[config.mk]
export PLATFORM = asap7
export DESIGN_NAME = s00_axis_rx_fifo
export DESIGN_NICKNAME = d
export VERILOG_FILES = /design/src/rtl/crop_axis_pkg.sv /design/src/rtl/axis_rx_fifo_mem.sv /design/src/rtl/s00_axis_rx_fifo.sv
export SDC_FILE = /design/constraint.sdc
export NUM_CORES = 1
export LEC_CHECK = 0
export BUFFER_PORTS_ARGS = -buffer_cell BUFx2_ASAP7_75t_R
export CORE_MARGIN = 2
export CORE_UTILIZATION = 55
export CORNER = WC
export CTS_BUF_LIST = BUFx4_ASAP7_75t_R
export CTS_CLUSTER_SIZE = 8
export DETAILED_ROUTE_END_ITERATION = 16
export PLACE_DENSITY_LB_ADDON = 0.25
export SLEW_MARGIN = 30
export SYNTH_ARGS = -nofsm -noshare
export SYNTH_HDL_FRONTEND = slang
export SYNTH_HIERARCHICAL = 1
export SYNTH_MINIMUM_KEEP_SIZE = 0
export SYNTH_SLANG_ARGS = --single-unit
[constraint.sdc]
# times in ps, capacitances in fF
create_clock -name S_AXIS_ACLK -period 890 [get_ports S_AXIS_ACLK]
set_clock_uncertainty 5 [all_clocks]
set_input_delay 44.5 -clock S_AXIS_ACLK [delete_from_list [all_inputs] [get_ports S_AXIS_ACLK]]
set_output_delay 44.5 -clock S_AXIS_ACLK [all_outputs]
set_load 1 [all_outputs]
[src/rtl/crop_axis_pkg.sv]
// -----------------------------------------------------------------------------
// crop_axis_pkg
// Shared definitions for the crop video pipeline AXI4-Stream blocks:
//   - default TDATA width, FIFO depth and line width
//   - helper functions that size the FIFO pointers, the occupancy counter and
//     the per-line beat counter
// -----------------------------------------------------------------------------
package crop_axis_pkg;

  localparam int unsigned DEF_TDATA_WIDTH = 32;
  localparam int unsigned DEF_FIFO_DEPTH  = 16;
  localparam int unsigned DEF_LINE_WIDTH  = 640;

  // Read/write pointer width for a power-of-2 depth.
  function automatic int unsigned ptr_width(input int unsigned depth);
    return (depth > 1) ? $clog2(depth) : 1;
  endfunction

  // Occupancy counter width: must hold the value 'depth' itself (full).
  function automatic int unsigned cnt_width(input int unsigned depth);
    return $clog2(depth) + 1;
  endfunction

  // Beat-in-line counter width: must hold the value 'line_width' itself.
  function automatic int unsigned pix_width(input int unsigned line_width);
    return $clog2(line_width) + 1;
  endfunction

endpackage

[src/rtl/axis_rx_fifo_mem.sv]
// -----------------------------------------------------------------------------
// axis_rx_fifo_mem
// Register-array storage for the S00 receive FIFO: one synchronous write port
// and one asynchronous read port, so the FIFO head is visible combinationally
// (first-word-fall-through).
// Ports:
//   clk      in   write clock (rising edge)
//   wr_en    in   write strobe
//   wr_addr  in   write address
//   wr_data  in   write data ({tdata, tlast, tuser})
//   rd_addr  in   read address
//   rd_data  out  contents of rd_addr, no clock latency
// -----------------------------------------------------------------------------
module axis_rx_fifo_mem #(
  parameter int unsigned DW    = 34,
  parameter int unsigned DEPTH = 16,
  parameter int unsigned AW    = 4
) (
  input  logic          clk,
  input  logic          wr_en,
  input  logic [AW-1:0] wr_addr,
  input  logic [DW-1:0] wr_data,
  input  logic [AW-1:0] rd_addr,
  output logic [DW-1:0] rd_data
);

  // Payload storage only; validity is tracked by the pointers in the parent,
  // so the array itself needs no reset.
  logic [DW-1:0] mem [DEPTH];

  always_ff @(posedge clk) begin
    if (wr_en) mem[wr_addr] <= wr_data;
  end

  assign rd_data = mem[rd_addr];

endmodule

[src/rtl/s00_axis_rx_fifo.sv]
// -----------------------------------------------------------------------------
// s00_axis_rx_fifo
// AXI4-Stream slave for the crop pipeline. Accepted pixel beats are buffered in
// a first-word-fall-through FIFO that the crop core drains with rd_en/empty.
// Line framing is checked on every accepted beat: TUSER marks beat 1 of a
// frame/line, TLAST must land exactly on beat C_LINE_WIDTH.
//
// Handshake: a beat transfers on a rising edge where S_AXIS_TVALID and
// S_AXIS_TREADY are both high. TREADY depends only on the registered FIFO
// count (never on TVALID); TDATA/TLAST/TUSER are not sampled otherwise. On the
// read side, a pop happens on a rising edge where rd_en is high and empty is
// low; rd_en while empty is ignored.
//
// Ports:
//   S_AXIS_ACLK    in   sole clock, rising edge
//   S_AXIS_ARESET  in   asynchronous active-high reset
//   S_AXIS_TDATA   in   beat data
//   S_AXIS_TSTRB   in   byte qualifiers (ignored, all bytes valid)
//   S_AXIS_TVALID  in   upstream beat valid
//   S_AXIS_TREADY  out  FIFO has space
//   S_AXIS_TLAST   in   end of line
//   S_AXIS_TUSER   in   start of frame
//   rd_en          in   pop request
//   empty          out  FIFO holds no beat
//   data_out       out  head beat data (valid when !empty)
//   last_out       out  head beat TLAST
//   user_out       out  head beat TUSER
//   fifo_cnt       out  occupancy 0..C_S_AXIS_FIFO_DEPTH
//   eol_err        out  one-cycle pulse after a mis-framed beat is accepted
// -----------------------------------------------------------------------------
module s00_axis_rx_fifo
  import crop_axis_pkg::*;
#(
  parameter int unsigned C_S_AXIS_TDATA_WIDTH = DEF_TDATA_WIDTH,
  parameter int unsigned C_S_AXIS_FIFO_DEPTH  = DEF_FIFO_DEPTH,
  parameter int unsigned C_LINE_WIDTH         = DEF_LINE_WIDTH
) (
  input  logic                                     S_AXIS_ACLK,
  input  logic                                     S_AXIS_ARESET,
  input  logic [C_S_AXIS_TDATA_WIDTH-1:0]          S_AXIS_TDATA,
  input  logic [C_S_AXIS_TDATA_WIDTH/8-1:0]        S_AXIS_TSTRB,
  input  logic                                     S_AXIS_TVALID,
  output logic                                     S_AXIS_TREADY,
  input  logic                                     S_AXIS_TLAST,
  input  logic                                     S_AXIS_TUSER,
  input  logic                                     rd_en,
  output logic                                     empty,
  output logic [C_S_AXIS_TDATA_WIDTH-1:0]          data_out,
  output logic                                     last_out,
  output logic                                     user_out,
  output logic [cnt_width(C_S_AXIS_FIFO_DEPTH)-1:0] fifo_cnt,
  output logic                                     eol_err
);

  localparam int unsigned W   = C_S_AXIS_TDATA_WIDTH;
  localparam int unsigned D   = C_S_AXIS_FIFO_DEPTH;
  localparam int unsigned PW  = ptr_width(D);
  localparam int unsigned CW  = cnt_width(D);
  localparam int unsigned PXW = pix_width(C_LINE_WIDTH);

  logic [PW-1:0]  wr_ptr, rd_ptr;
  logic [CW-1:0]  cnt_q;
  logic [PXW-1:0] pix_cnt, beat_num, pix_next;
  logic           push, pop, frame_err;
  logic [W+1:0]   head;

  // TSTRB carries no information for this pipeline.
  logic unused_tstrb;
  assign unused_tstrb = ^S_AXIS_TSTRB;

  // ---------------------------------------------------------------------------
  // Handshake and flags (all from registered count: no flag lag, no bypass)
  // ---------------------------------------------------------------------------
  assign S_AXIS_TREADY = (cnt_q != CW'(D));
  assign empty         = (cnt_q == '0);
  assign fifo_cnt      = cnt_q;
  assign push          = S_AXIS_TVALID & S_AXIS_TREADY;
  assign pop           = rd_en & ~empty;

  // ---------------------------------------------------------------------------
  // Storage
  // ---------------------------------------------------------------------------
  axis_rx_fifo_mem #(
    .DW    (W + 2),
    .DEPTH (D),
    .AW    (PW)
  ) u_mem (
    .clk     (S_AXIS_ACLK),
    .wr_en   (push),
    .wr_addr (wr_ptr),
    .wr_data ({S_AXIS_TDATA, S_AXIS_TLAST, S_AXIS_TUSER}),
    .rd_addr (rd_ptr),
    .rd_data (head)
  );

  assign {data_out, last_out, user_out} = head;

  // ---------------------------------------------------------------------------
  // Pointers and occupancy
  // ---------------------------------------------------------------------------
  always_ff @(posedge S_AXIS_ACLK or posedge S_AXIS_ARESET) begin
    if (S_AXIS_ARESET) begin
      wr_ptr <= '0;
      rd_ptr <= '0;
      cnt_q  <= '0;
    end else begin
      if (push) wr_ptr <= (wr_ptr == PW'(D - 1)) ? '0 : wr_ptr + PW'(1);
      if (pop)  rd_ptr <= (rd_ptr == PW'(D - 1)) ? '0 : rd_ptr + PW'(1);
      case ({push, pop})
        2'b10:   cnt_q <= cnt_q + CW'(1);
        2'b01:   cnt_q <= cnt_q - CW'(1);
        default: cnt_q <= cnt_q;
      endcase
    end
  end

  // ---------------------------------------------------------------------------
  // Framing checker
  // pix_cnt holds the number of beats already accepted in the current line.
  // A TUSER beat starts a new line as beat 1 regardless of history. Both an
  // EOL on the wrong beat and a missing EOL at beat C_LINE_WIDTH return the
  // counter to 0 so the next beat starts a fresh line.
  // ---------------------------------------------------------------------------
  always_comb begin
    beat_num  = S_AXIS_TUSER ? PXW'(1) : pix_cnt + PXW'(1);
    pix_next  = beat_num;
    frame_err = 1'b0;
    if (S_AXIS_TLAST) begin
      frame_err = (beat_num != PXW'(C_LINE_WIDTH));
      pix_next  = '0;
    end else if (beat_num == PXW'(C_LINE_WIDTH)) begin
      frame_err = 1'b1;
      pix_next  = '0;
    end
  end

  always_ff @(posedge S_AXIS_ACLK or posedge S_AXIS_ARESET) begin
    if (S_AXIS_ARESET) begin
      pix_cnt <= '0;
      eol_err <= 1'b0;
    end else begin
      if (push) pix_cnt <= pix_next;
      eol_err <= push & frame_err;
    end
  end

endmodule

==> results of run 1 <==
through the flow:
step,hold slack (ps),instance area (um^2),instances
after global placement,79.2,381,3123
after floorplan,52.2,388,3012
after CTS,3.58,410,3440
final,12.8,411,3444
after global routing,0.127,411,3444
after detailed placement,81.3,384,3134
logic make-up after synthesis:
| group | synth area share (%) |
|---|---|
| buffers and inverters | 9.89 |
| other | 0.0113 |
| DFF | 43.5 |
| AOI/OAI and AO/OA | 24.2 |
| and+or+nand+nor | 21.8 |
| adders and majority gates | 0.106 |
| xor gates and xnor gates | 0.460 |
final cells by class:
cell class | count | share of cell area, %
inverters | 308 | 3.34
repair buffers | 289 | 5.98
well taps | 243 | 1.72
tie cells | 25 | 0.266
clock buffers | 144 | 3.58
flip-flops and latches | 569 | 40.9
multi-input cells | 1844 | 43.9
clock inverters | 22 | 0.326
final timing paths:
check / endpoint / cells after the start
min in group asynchronous: fifo_cnt[3] / 6
min reg2reg: pix_cnt[3] / 1
min: pix_cnt[10] / 7
max: data_out[0] / 7
max reg2reg: u_mem/mem[13][20] / 11
max in group asynchronous: pix_cnt[7] / 6
registers in the layout, indices dropped and copies added (netlist names):
register and count:
rd_ptr 4, u_mem/mem 544, pix_cnt 11, eol_err 1
wr_ptr 4, fifo_cnt 5
report_power, final:
| part | internal, uW | total (uW) | switching, uW |
|---|---|---|---|
| registers | 1160 | 1390 | 229 |
| clock network | 229 | 440 | 210 |
| logic | 888 | 1550 | 657 |
| total | 2280 | 3380 | 1100 |
layer usage:
layer	part of all wire [%]	wire [um]
M6	0	0
M7	0	0
M3	49	3810
M4	9.3	721
M5	2.2	172
M2	39	3020
synthesized netlist by cell type (all sizes together):
cell type	count	share of area, %
OA21	74	2.0
TIEHI	1	0.011
OR2	4	0.098
INV	308	3.5
FA	2	0.11
OR5	3	0.094
DFFHQN	544	41
AOI21	6	0.18
OA33	68	2.6
AND5	11	0.69
AO21	486	11
OR3	4	0.090
AND4	7	0.19
DFFASRHQN	25	2.5
BUF	266	6.4
AND3	7	0.16
OAI21	6	0.18
NOR2	481	11
OA211	273	8.2
XNOR2	11	0.46
NAND2	351	7.9
OR4	12	0.33
AND2	38	1.4
worst max-delay path, delay by kind of cell, from the launching register on:
kind | cells | cell delay (ps)
buffers and inverters | 4 | 270
AOI/OAI and AO/OA | 2 | 166
DFF | 1 | 127
and+or+nand+nor | 1 | 36
timing repair:
item	CTS	global route
hold endpoints to repair	576	0
hold buffers	140	0
setup endpoints to repair	0	25
gates resized for setup	0	4
==> metrics.txt, run 1 <==
highest clock rate=1.18 GHz; largest net degree at the start of global routing=65; max cap viols=0; CTS tree=built; max-slew violations=0; M4 Usage GRT=under 10%; RSZ-0062 raised after global routing=no; M3 layer usage reported by global route=about a fifth; Syn. warnings=33; crit path max fanout=53; Detailed Route Iter0 Violations=680; number of synthesized register bits=around 570; CP endpoint kind=primary output; Post-Syn Area=387 um^2; Num CTS Buffers=98; Final min period=845 ps; setup slack after layout=between 40 and 50 ps; critical-path cell list=INVx6 > INVx5 > BUFx4 > OA211x2 > OA33x2 > AND2x4 > BUFx2; reg-to-reg slack, setup=166 ps; Multi-input gate area=180 um^2; pwr/cell area=between 8000 and 9000 mW/mm^2; Die Area=around 930 um^2; register area share after synthesis=between 40% and 50%; setup_tns=0 ps; Wirelength per Cell=around 2.2 um; commonest non-fill, non-tap cell in the layout=DFFHQNx1; final wirelength=between 7000 and 8000 um; gr busiest metal=M2; Max VDD drop=around 3 mV; DR vias/cell=~7.5; CP max stage delay=about 130 ps; vias in the first global route=23400; CTS Buffer Depth=3; leakage power=4.34 uW; Fillers=between 3000 and 4000; H-tree depth=3; Place WS=between 150 and 200 ps; FF/Latch Area=~170 um^2; area delta synth->final=6.26%; WS Path Type=reg -> out; Rel. slew slack=34.3%; CP arrival=approximately 800 ps; Avg Inst Size Synth=roughly 0.13 um^2; Total Power=between 3000 and 4000 uW; Rows=a little under 100; Starting Density=a little under three fifths; GRT Total Usage=under 10%; outcome=finished, final reports clean; clock root buffer master=BUFx4; utilization after layout=roughly three fifths; worst min-delay path category=in -> reg; Clock transition at path regs=about 26 ps; CP Launch Type=flip-flop; Syn Inst Count=about 3000; TritonRoute pass-1 iters=5; grt M2 use=approximately 23%; Final nets=3179; antenna cells=0; crit path max-delay cell type=DFFASRHQNx1; global-route wire length before repair=between 10000 and 15000 um; core area=693 um^2; via count=25700; post-synthesis cell type count=37; Die Span Y=30.5 um; clock sinks=between 500 and 600; final hold vios=0; r2r startpoint=fifo_cnt[3]; share of cells above drive strength 1=30.4%; Placer Congestion=0.540; most frequent cells in the layout=DFFHQNx1 (544), NOR2x1 (481), AO21x1 (456), NAND2x1 (351), INVx1 (301); required time of the critical path=~840 ps; port bufs=79; drt drc=0; Ports=84; Hold Startpoint=S_AXIS_TLAST; DP Wirelength=roughly 4500 um; Slew @ Worst Pin=210 ps; critical path launch point=rd_ptr[0]; clock latency on the worst-skew pair=around 160 ps; total gr overflow=0; setup violators final=0; post-CTS setup buffers=0; Tcrit/Tclk final=a little over nine tenths; Final ANT Viol Nets=0; Die Width=30.5 um
No activity file was read; power rests on OpenSTA's default activity.
==> run 2: changes to the inputs <==
--- a/config.mk
+++ b/config.mk
@@ -6,6 +6,7 @@
 export NUM_CORES = 1
 export LEC_CHECK = 0
 export BUFFER_PORTS_ARGS = -buffer_cell BUFx2_ASAP7_75t_R
+export CORE_ASPECT_RATIO = 1.75
 export CORE_MARGIN = 2
 export CORE_UTILIZATION = 55
 export CORNER = WC
==> metrics.txt, run 2 (same netlist as run 1, synthesis figures left out) <==
outcome=finished, final reports clean; total gr overflow=0 (unchanged); P_sw=1090 uW (-0.56%); highest clock rate=1.22 GHz (+3.3%); share of cells above drive strength 1=30.3% (-0.075 points); Final min period=819 ps (-26.6 ps); final hold vios=0 (unchanged); grt M2 use=20.7% (-2.3 points); Die Width=24.0 um (-21%); CP bufs+invs=4 (unchanged); Num CTS Buffers=91 (-7.1%); H-tree depth=3 (unchanged); max-slew violations=0 (unchanged); global-route wire length before repair=12000 um (about the same); Wirelength per Cell=2.22 um (-0.83%); clock root buffer master=BUFx4; most frequent cells in the layout=DFFHQNx1 (544), NOR2x1 (481), AO21x1 (456), NAND2x1 (351), INVx1 (302); Final Non-Filler Cells=3457 (+0.38%); max cap viols=0 (unchanged); crit path max-delay cell type=DFFASRHQNx1; M4 Usage GRT=2.03% (+0.096 points); drt drc=0 (unchanged); critical-path cell list=INVx4 > INVx4 > BUFx6f > OA211x2 > OA33x2 > AND2x4 > BUFx2; RSZ-0062 raised after global routing=no; core area=696 um^2 (+0.42%); WS Path Type=reg -> out; DP Wirelength=4640 um (+3.5%); Ports=84 (unchanged); sw frac=32.4% (about the same); delay-heaviest family, CP=buffers and inverters; clock power share=12.3% (-0.7 points); pwr/cell area=8160 mW/mm^2 (-0.83%); Placed Cells=3156 (+0.70%); crit path max fanout=56 (+5.7%); Tcrit/Tclk final=92.0% (-3.0 points); port bufs=79 (unchanged); Placer Congestion=0.549 (+1.5%); Rel. slew slack=30.3% (-4.0 points); DR vias/cell=7.38 (-1.0%); max reg flops=544 (unchanged); commonest non-fill, non-tap cell in the layout=DFFHQNx1; Die Span Y=39.1 um (+28%); Final nets=3186 (+0.22%); Total Power=3360 uW (-0.50%); GRT Total Usage=9.62% (-0.12 points); CP endpoint kind=primary output; CP max stage delay=122 ps (-4 ps); clock sinks=569 (unchanged); M3 layer usage reported by global route=21.6% (+1.3 points); Clock transition at path regs=30 ps (+3 ps); most flop-heavy register=u_mem/mem; worst min-delay path category=in -> async; Final ANT Viol Nets=0 (unchanged); PostCTS Resize Cnt=0 (unchanged); clock latency on the worst-skew pair=163 ps (+2 ps); Die Area=940 um^2 (+0.90%); setup violators final=0 (unchanged); CTS Buffer Depth=3 (unchanged); TritonRoute pass-1 iters=4 (-1); Max VDD drop=2.56 mV (-15%); Slew @ Worst Pin=223 ps (+12.8 ps); Seq pwr share=41.4% (+0.2 points); required time of the critical path=841 ps (about the same); gr busiest metal=M3; setup_tns=0 ps (unchanged); CTS tree=built; leakage power=4.41 uW (+1.6%); Rows=129 (+33%); CP Launch Type=flip-flop; largest net degree at the start of global routing=99 (+52%); Most Frequent Cell on Critical Path=INVx4; via count=25500 (-0.65%); Detailed Route Iter0 Violations=792 (+16%); CP arrival=769 ps (-27 ps); cell internal pwr=2270 uW (-0.47%); vias in the first global route=23600 (+0.70%); combinational power share=46.3% (+0.5 points); Starting Density=55.6% (-0.23 points); final wirelength=7690 um (-0.45%); area delta synth->final=6.62%; antenna cells=0 (unchanged)
## run 2: cell count changes in the layout (fill, tap and decap cells not counted), moves of 3 or more
cell     before  now
INVx2        23   19
BUFx16f       5   10
INVx4         1    4
BUFx4       146  131
BUFx3        11   18
## run 2: final timing paths
kind / start / endpoint / slack (ps) / depth (start not counted)
max reg2reg: fifo_cnt[3] / u_mem/mem[10][9] / 172 / 8
min reg2reg: pix_cnt[3] / pix_cnt[3] / 81 / 1
min: S_AXIS_ARESET / fifo_cnt[4] / 14 / 6
max in group asynchronous: S_AXIS_ARESET / pix_cnt[8] / 815 / 6
min in group S_AXIS_ACLK: S_AXIS_TDATA[24] / u_mem/mem[11][26] / 21 / 5
max: rd_ptr[0] / data_out[11] / 71 / 7
## run 2: timing repair
| action | 4_1_cts | 5_1_grt |
|---|---|---|
| setup buffers | 0 | 0 |
| hold buffers | 143 | 0 |
| endpoints found under the hold margin | 578 | 0 |
## run 2: power by group through the flow
stage | logic, uW | registers, uW | clock network (uW)
3_3_place_gp | 1480 | 1410 | 0
2_1_floorplan | 1370 | 1390 | 0
5_1_grt | 1640 | 1410 | 440
6_report | 1560 | 1390 | 414
3_5_place_dp | 1510 | 1410 | 0
4_1_cts | 1550 | 1390 | 419
## run 2: layer usage
layer / part of all wire [%] / routed length [um]
M6: 0 / 0
M5: 1.9 / 143
M2: 37 / 2830
M7: 0.039 / 3
M3: 52 / 4030
M4: 8.9 / 682
## run 2: through the flow
step                      setup slack, ps  util (%)  area, um^2  hold WS, ps
after detailed placement              185      55.4         386         81.7
after CTS                            67.5      59.0         410         4.29
after global placement                177      54.9         382         78.7
after global routing                 34.8      59.3         412         3.13
final                                71.5      59.3         412         14.2
after floorplan                       235         -         388         52.2
## run 2: area by class of cell
class,count,area [um^2]
multi-input cells,1844,180
tie cells,25,1.09
flip-flops and latches,569,168
clock inverters,19,1.14
repair buffers,303,27.1
fillers,3567,284
inverters,308,13.7
well taps,258,7.52
clock buffers,131,13.4
## run 2: worst reg2reg max path, stage delays in order, from the launching register on
cell,delay (ps)
DFFASRHQNx1,123
AND4x2,60
AO21x1,39
INVx1,85
AND5x2,165
BUFx5,122
NOR2x1,47
AO21x1,37
BUFx2,29
==> run 3: changes to the inputs <==
--- a/config.mk
+++ b/config.mk
@@ -8,12 +8,11 @@
 export BUFFER_PORTS_ARGS = -buffer_cell BUFx2_ASAP7_75t_R
 export CORE_ASPECT_RATIO = 1.75
 export CORE_MARGIN = 2
-export CORE_UTILIZATION = 55
+export CORE_UTILIZATION = 41
 export CORNER = WC
 export CTS_BUF_LIST = BUFx4_ASAP7_75t_R
-export CTS_CLUSTER_SIZE = 8
 export DETAILED_ROUTE_END_ITERATION = 16
-export PLACE_DENSITY_LB_ADDON = 0.25
+export PLACE_DENSITY = 0.64
 export SLEW_MARGIN = 30
 export SYNTH_ARGS = -nofsm -noshare
 export SYNTH_HDL_FRONTEND = slang
==> metrics.txt, run 3 (same netlist as run 1, synthesis figures left out) <==
cell area after layout=415 um^2 (+0.53%); required time of the critical path=841 ps (about the same); DP Wirelength=4910 um (+5.8%); CTS tree=built; setup slack after layout=58.9 ps (-12.6 ps); post-CTS setup buffers=0 (unchanged); leakage power=4.41 uW (+0.16%); clock sinks=569 (unchanged); Hold Startpoint=S_AXIS_TDATA[29]; port bufs=79 (unchanged); final hold vios=0 (unchanged); Place WS=166 ps (-18.4 ps); Rel. slew slack=27.0% (-3.3 points); Detailed Route Iter0 Violations=629 (-21%); CTS Buffer Depth=3 (unchanged); WS Path Type=reg -> out; Post-DP Area=386 um^2 (+0.17%); antenna cells=0 (unchanged); Max VDD drop=2.37 mV (-7.4%); crit path max fanout=84 (+50%); Tcrit/Tclk final=93.4% (+1.4 points); clock latency on the worst-skew pair=164 ps (+2 ps); largest net degree at the start of global routing=85 (-14%); Placer Congestion=0.543 (-0.98%); worst min-delay path category=in -> reg; outcome=finished, final reports clean; core area=930 um^2 (+34%); pwr/cell area=8160 mW/mm^2 (about the same); r2r startpoint=fifo_cnt[3]; most frequent cells in the layout=DFFHQNx1 (544), NOR2x1 (481), AO21x1 (456), NAND2x1 (351), INVx1 (301); clock root buffer master=BUFx4; CP Launch Type=flip-flop; Die Area=0.00121 mm^2 (+29%); RSZ-0062 raised after global routing=no; Ports=84 (unchanged); H-tree depth=3 (unchanged); Die Width=27.2 um (+13%); Clock transition at path regs=29 ps (about the same); global-route wire length before repair=12600 um (+5.5%); Final min period=831 ps (+12.6 ps); vias in the first global route=24200 (+2.7%); max reg flops=544 (unchanged); Die Span Y=44.6 um (+14%); CP endpoint kind=primary output; setup_tns=0 ps (unchanged); DR vias/cell=7.32 (-0.76%); Final Non-Filler Cells=3518 (+1.8%); Rows=149 (+16%); Slew @ Worst Pin=234 ps (+10.4 ps); highest clock rate=1.20 GHz (-1.5%); via count=25800 (+0.99%); CP arrival=782 ps (+13 ps); TritonRoute pass-1 iters=4 (unchanged); critical path launch point=rd_ptr[0]; max cap viols=0 (unchanged); most flop-heavy register=u_mem/mem; Fillers=4469 (+25%); reg-to-reg slack, setup=127 ps (-45 ps); M2 Wirelength=3090 um (+9.3%); M3 WL=4370 um (+8.3%); Wirelength per Cell=2.35 um (+5.5%); GRT Total Usage=8.03% (-1.6 points); M4 wire len=619 um (-9.2%); commonest non-fill, non-tap cell in the layout=DFFHQNx1; Final ANT Viol Nets=0 (unchanged); Placed Cells=3193 (+1.2%); share of cells above drive strength 1=30.8% (+0.49 points); max-slew violations=0 (unchanged); hold slack=20.1 ps (+5.91 ps); area delta synth->final=7.19%; Num CTS Buffers=91 (unchanged); setup violators final=0 (unchanged); Final nets=3198 (+0.38%); final wirelength=8260 um (+7.4%); Starting Density=41.6% (-14 points); total gr overflow=0 (unchanged); drt drc=0 (unchanged)
## run 3: metrics by stage
stage	utilization [%]	power, uW
2_1_floorplan	-	2760
3_3_place_gp	41.2	2910
3_5_place_dp	41.5	2940
4_1_cts	44.4	3400
5_1_grt	44.6	3520
6_report	44.6	3380
## run 3: what timing repair did
action	in CTS	in global routing
hold buffers	147	11
setup endpoints to repair	0	0
endpoints found under the hold margin	581	63
resized for setup	0	0
## run 3: power by group
part | leakage (uW) | internal [uW] | total, uW | switching [uW]
Clock | 0.246 | 222 | 432 | 209
Combinational | 2.41 | 893 | 1560 | 665
Sequential | 1.76 | 1160 | 1390 | 229
## run 3: area by class of cell
class	instances	area, um^2	share of cell area (%)
multi-input cells	1844	180	43.5
clock inverters	19	1.17	0.281
clock buffers	140	14.3	3.45
flip-flops and latches	569	168	40.6
tie cells	25	1.09	0.264
repair buffers	315	27.2	6.56
well taps	298	8.69	2.10
inverters	308	13.7	3.30
## run 3: metal layers
layer | up-vias | part of all wire (%) | track usage (%)
M4 | 173 | 7.5 | 1.68
M2 | 14200 | 37 | 17.2
M3 | 1130 | 53 | 17.9
M7 | - | 0 | 0
M1 | 10200 | - | -
M6 | 0 | 0 | 0
M5 | 0 | 2.2 | 1.83
## run 3: worst paths after layout
check	end	cells past startpoint
max	data_out[1]	7
min	u_mem/mem[0][31]	5
max reg2reg	u_mem/mem[3][5]	10
min reg2reg	pix_cnt[3]	1
max in group asynchronous	pix_cnt[3]	8
min in group asynchronous	rd_ptr[2]	7
## run 3: worst max-delay path, cell delays in order (launching register included)
cell         delay [ps]
DFFASRHQNx1         121
INVx4                68
INVx5                98
BUFx6f               85
OA211x2              81
OA33x2               64
AND2x4               37
BUFx2                32
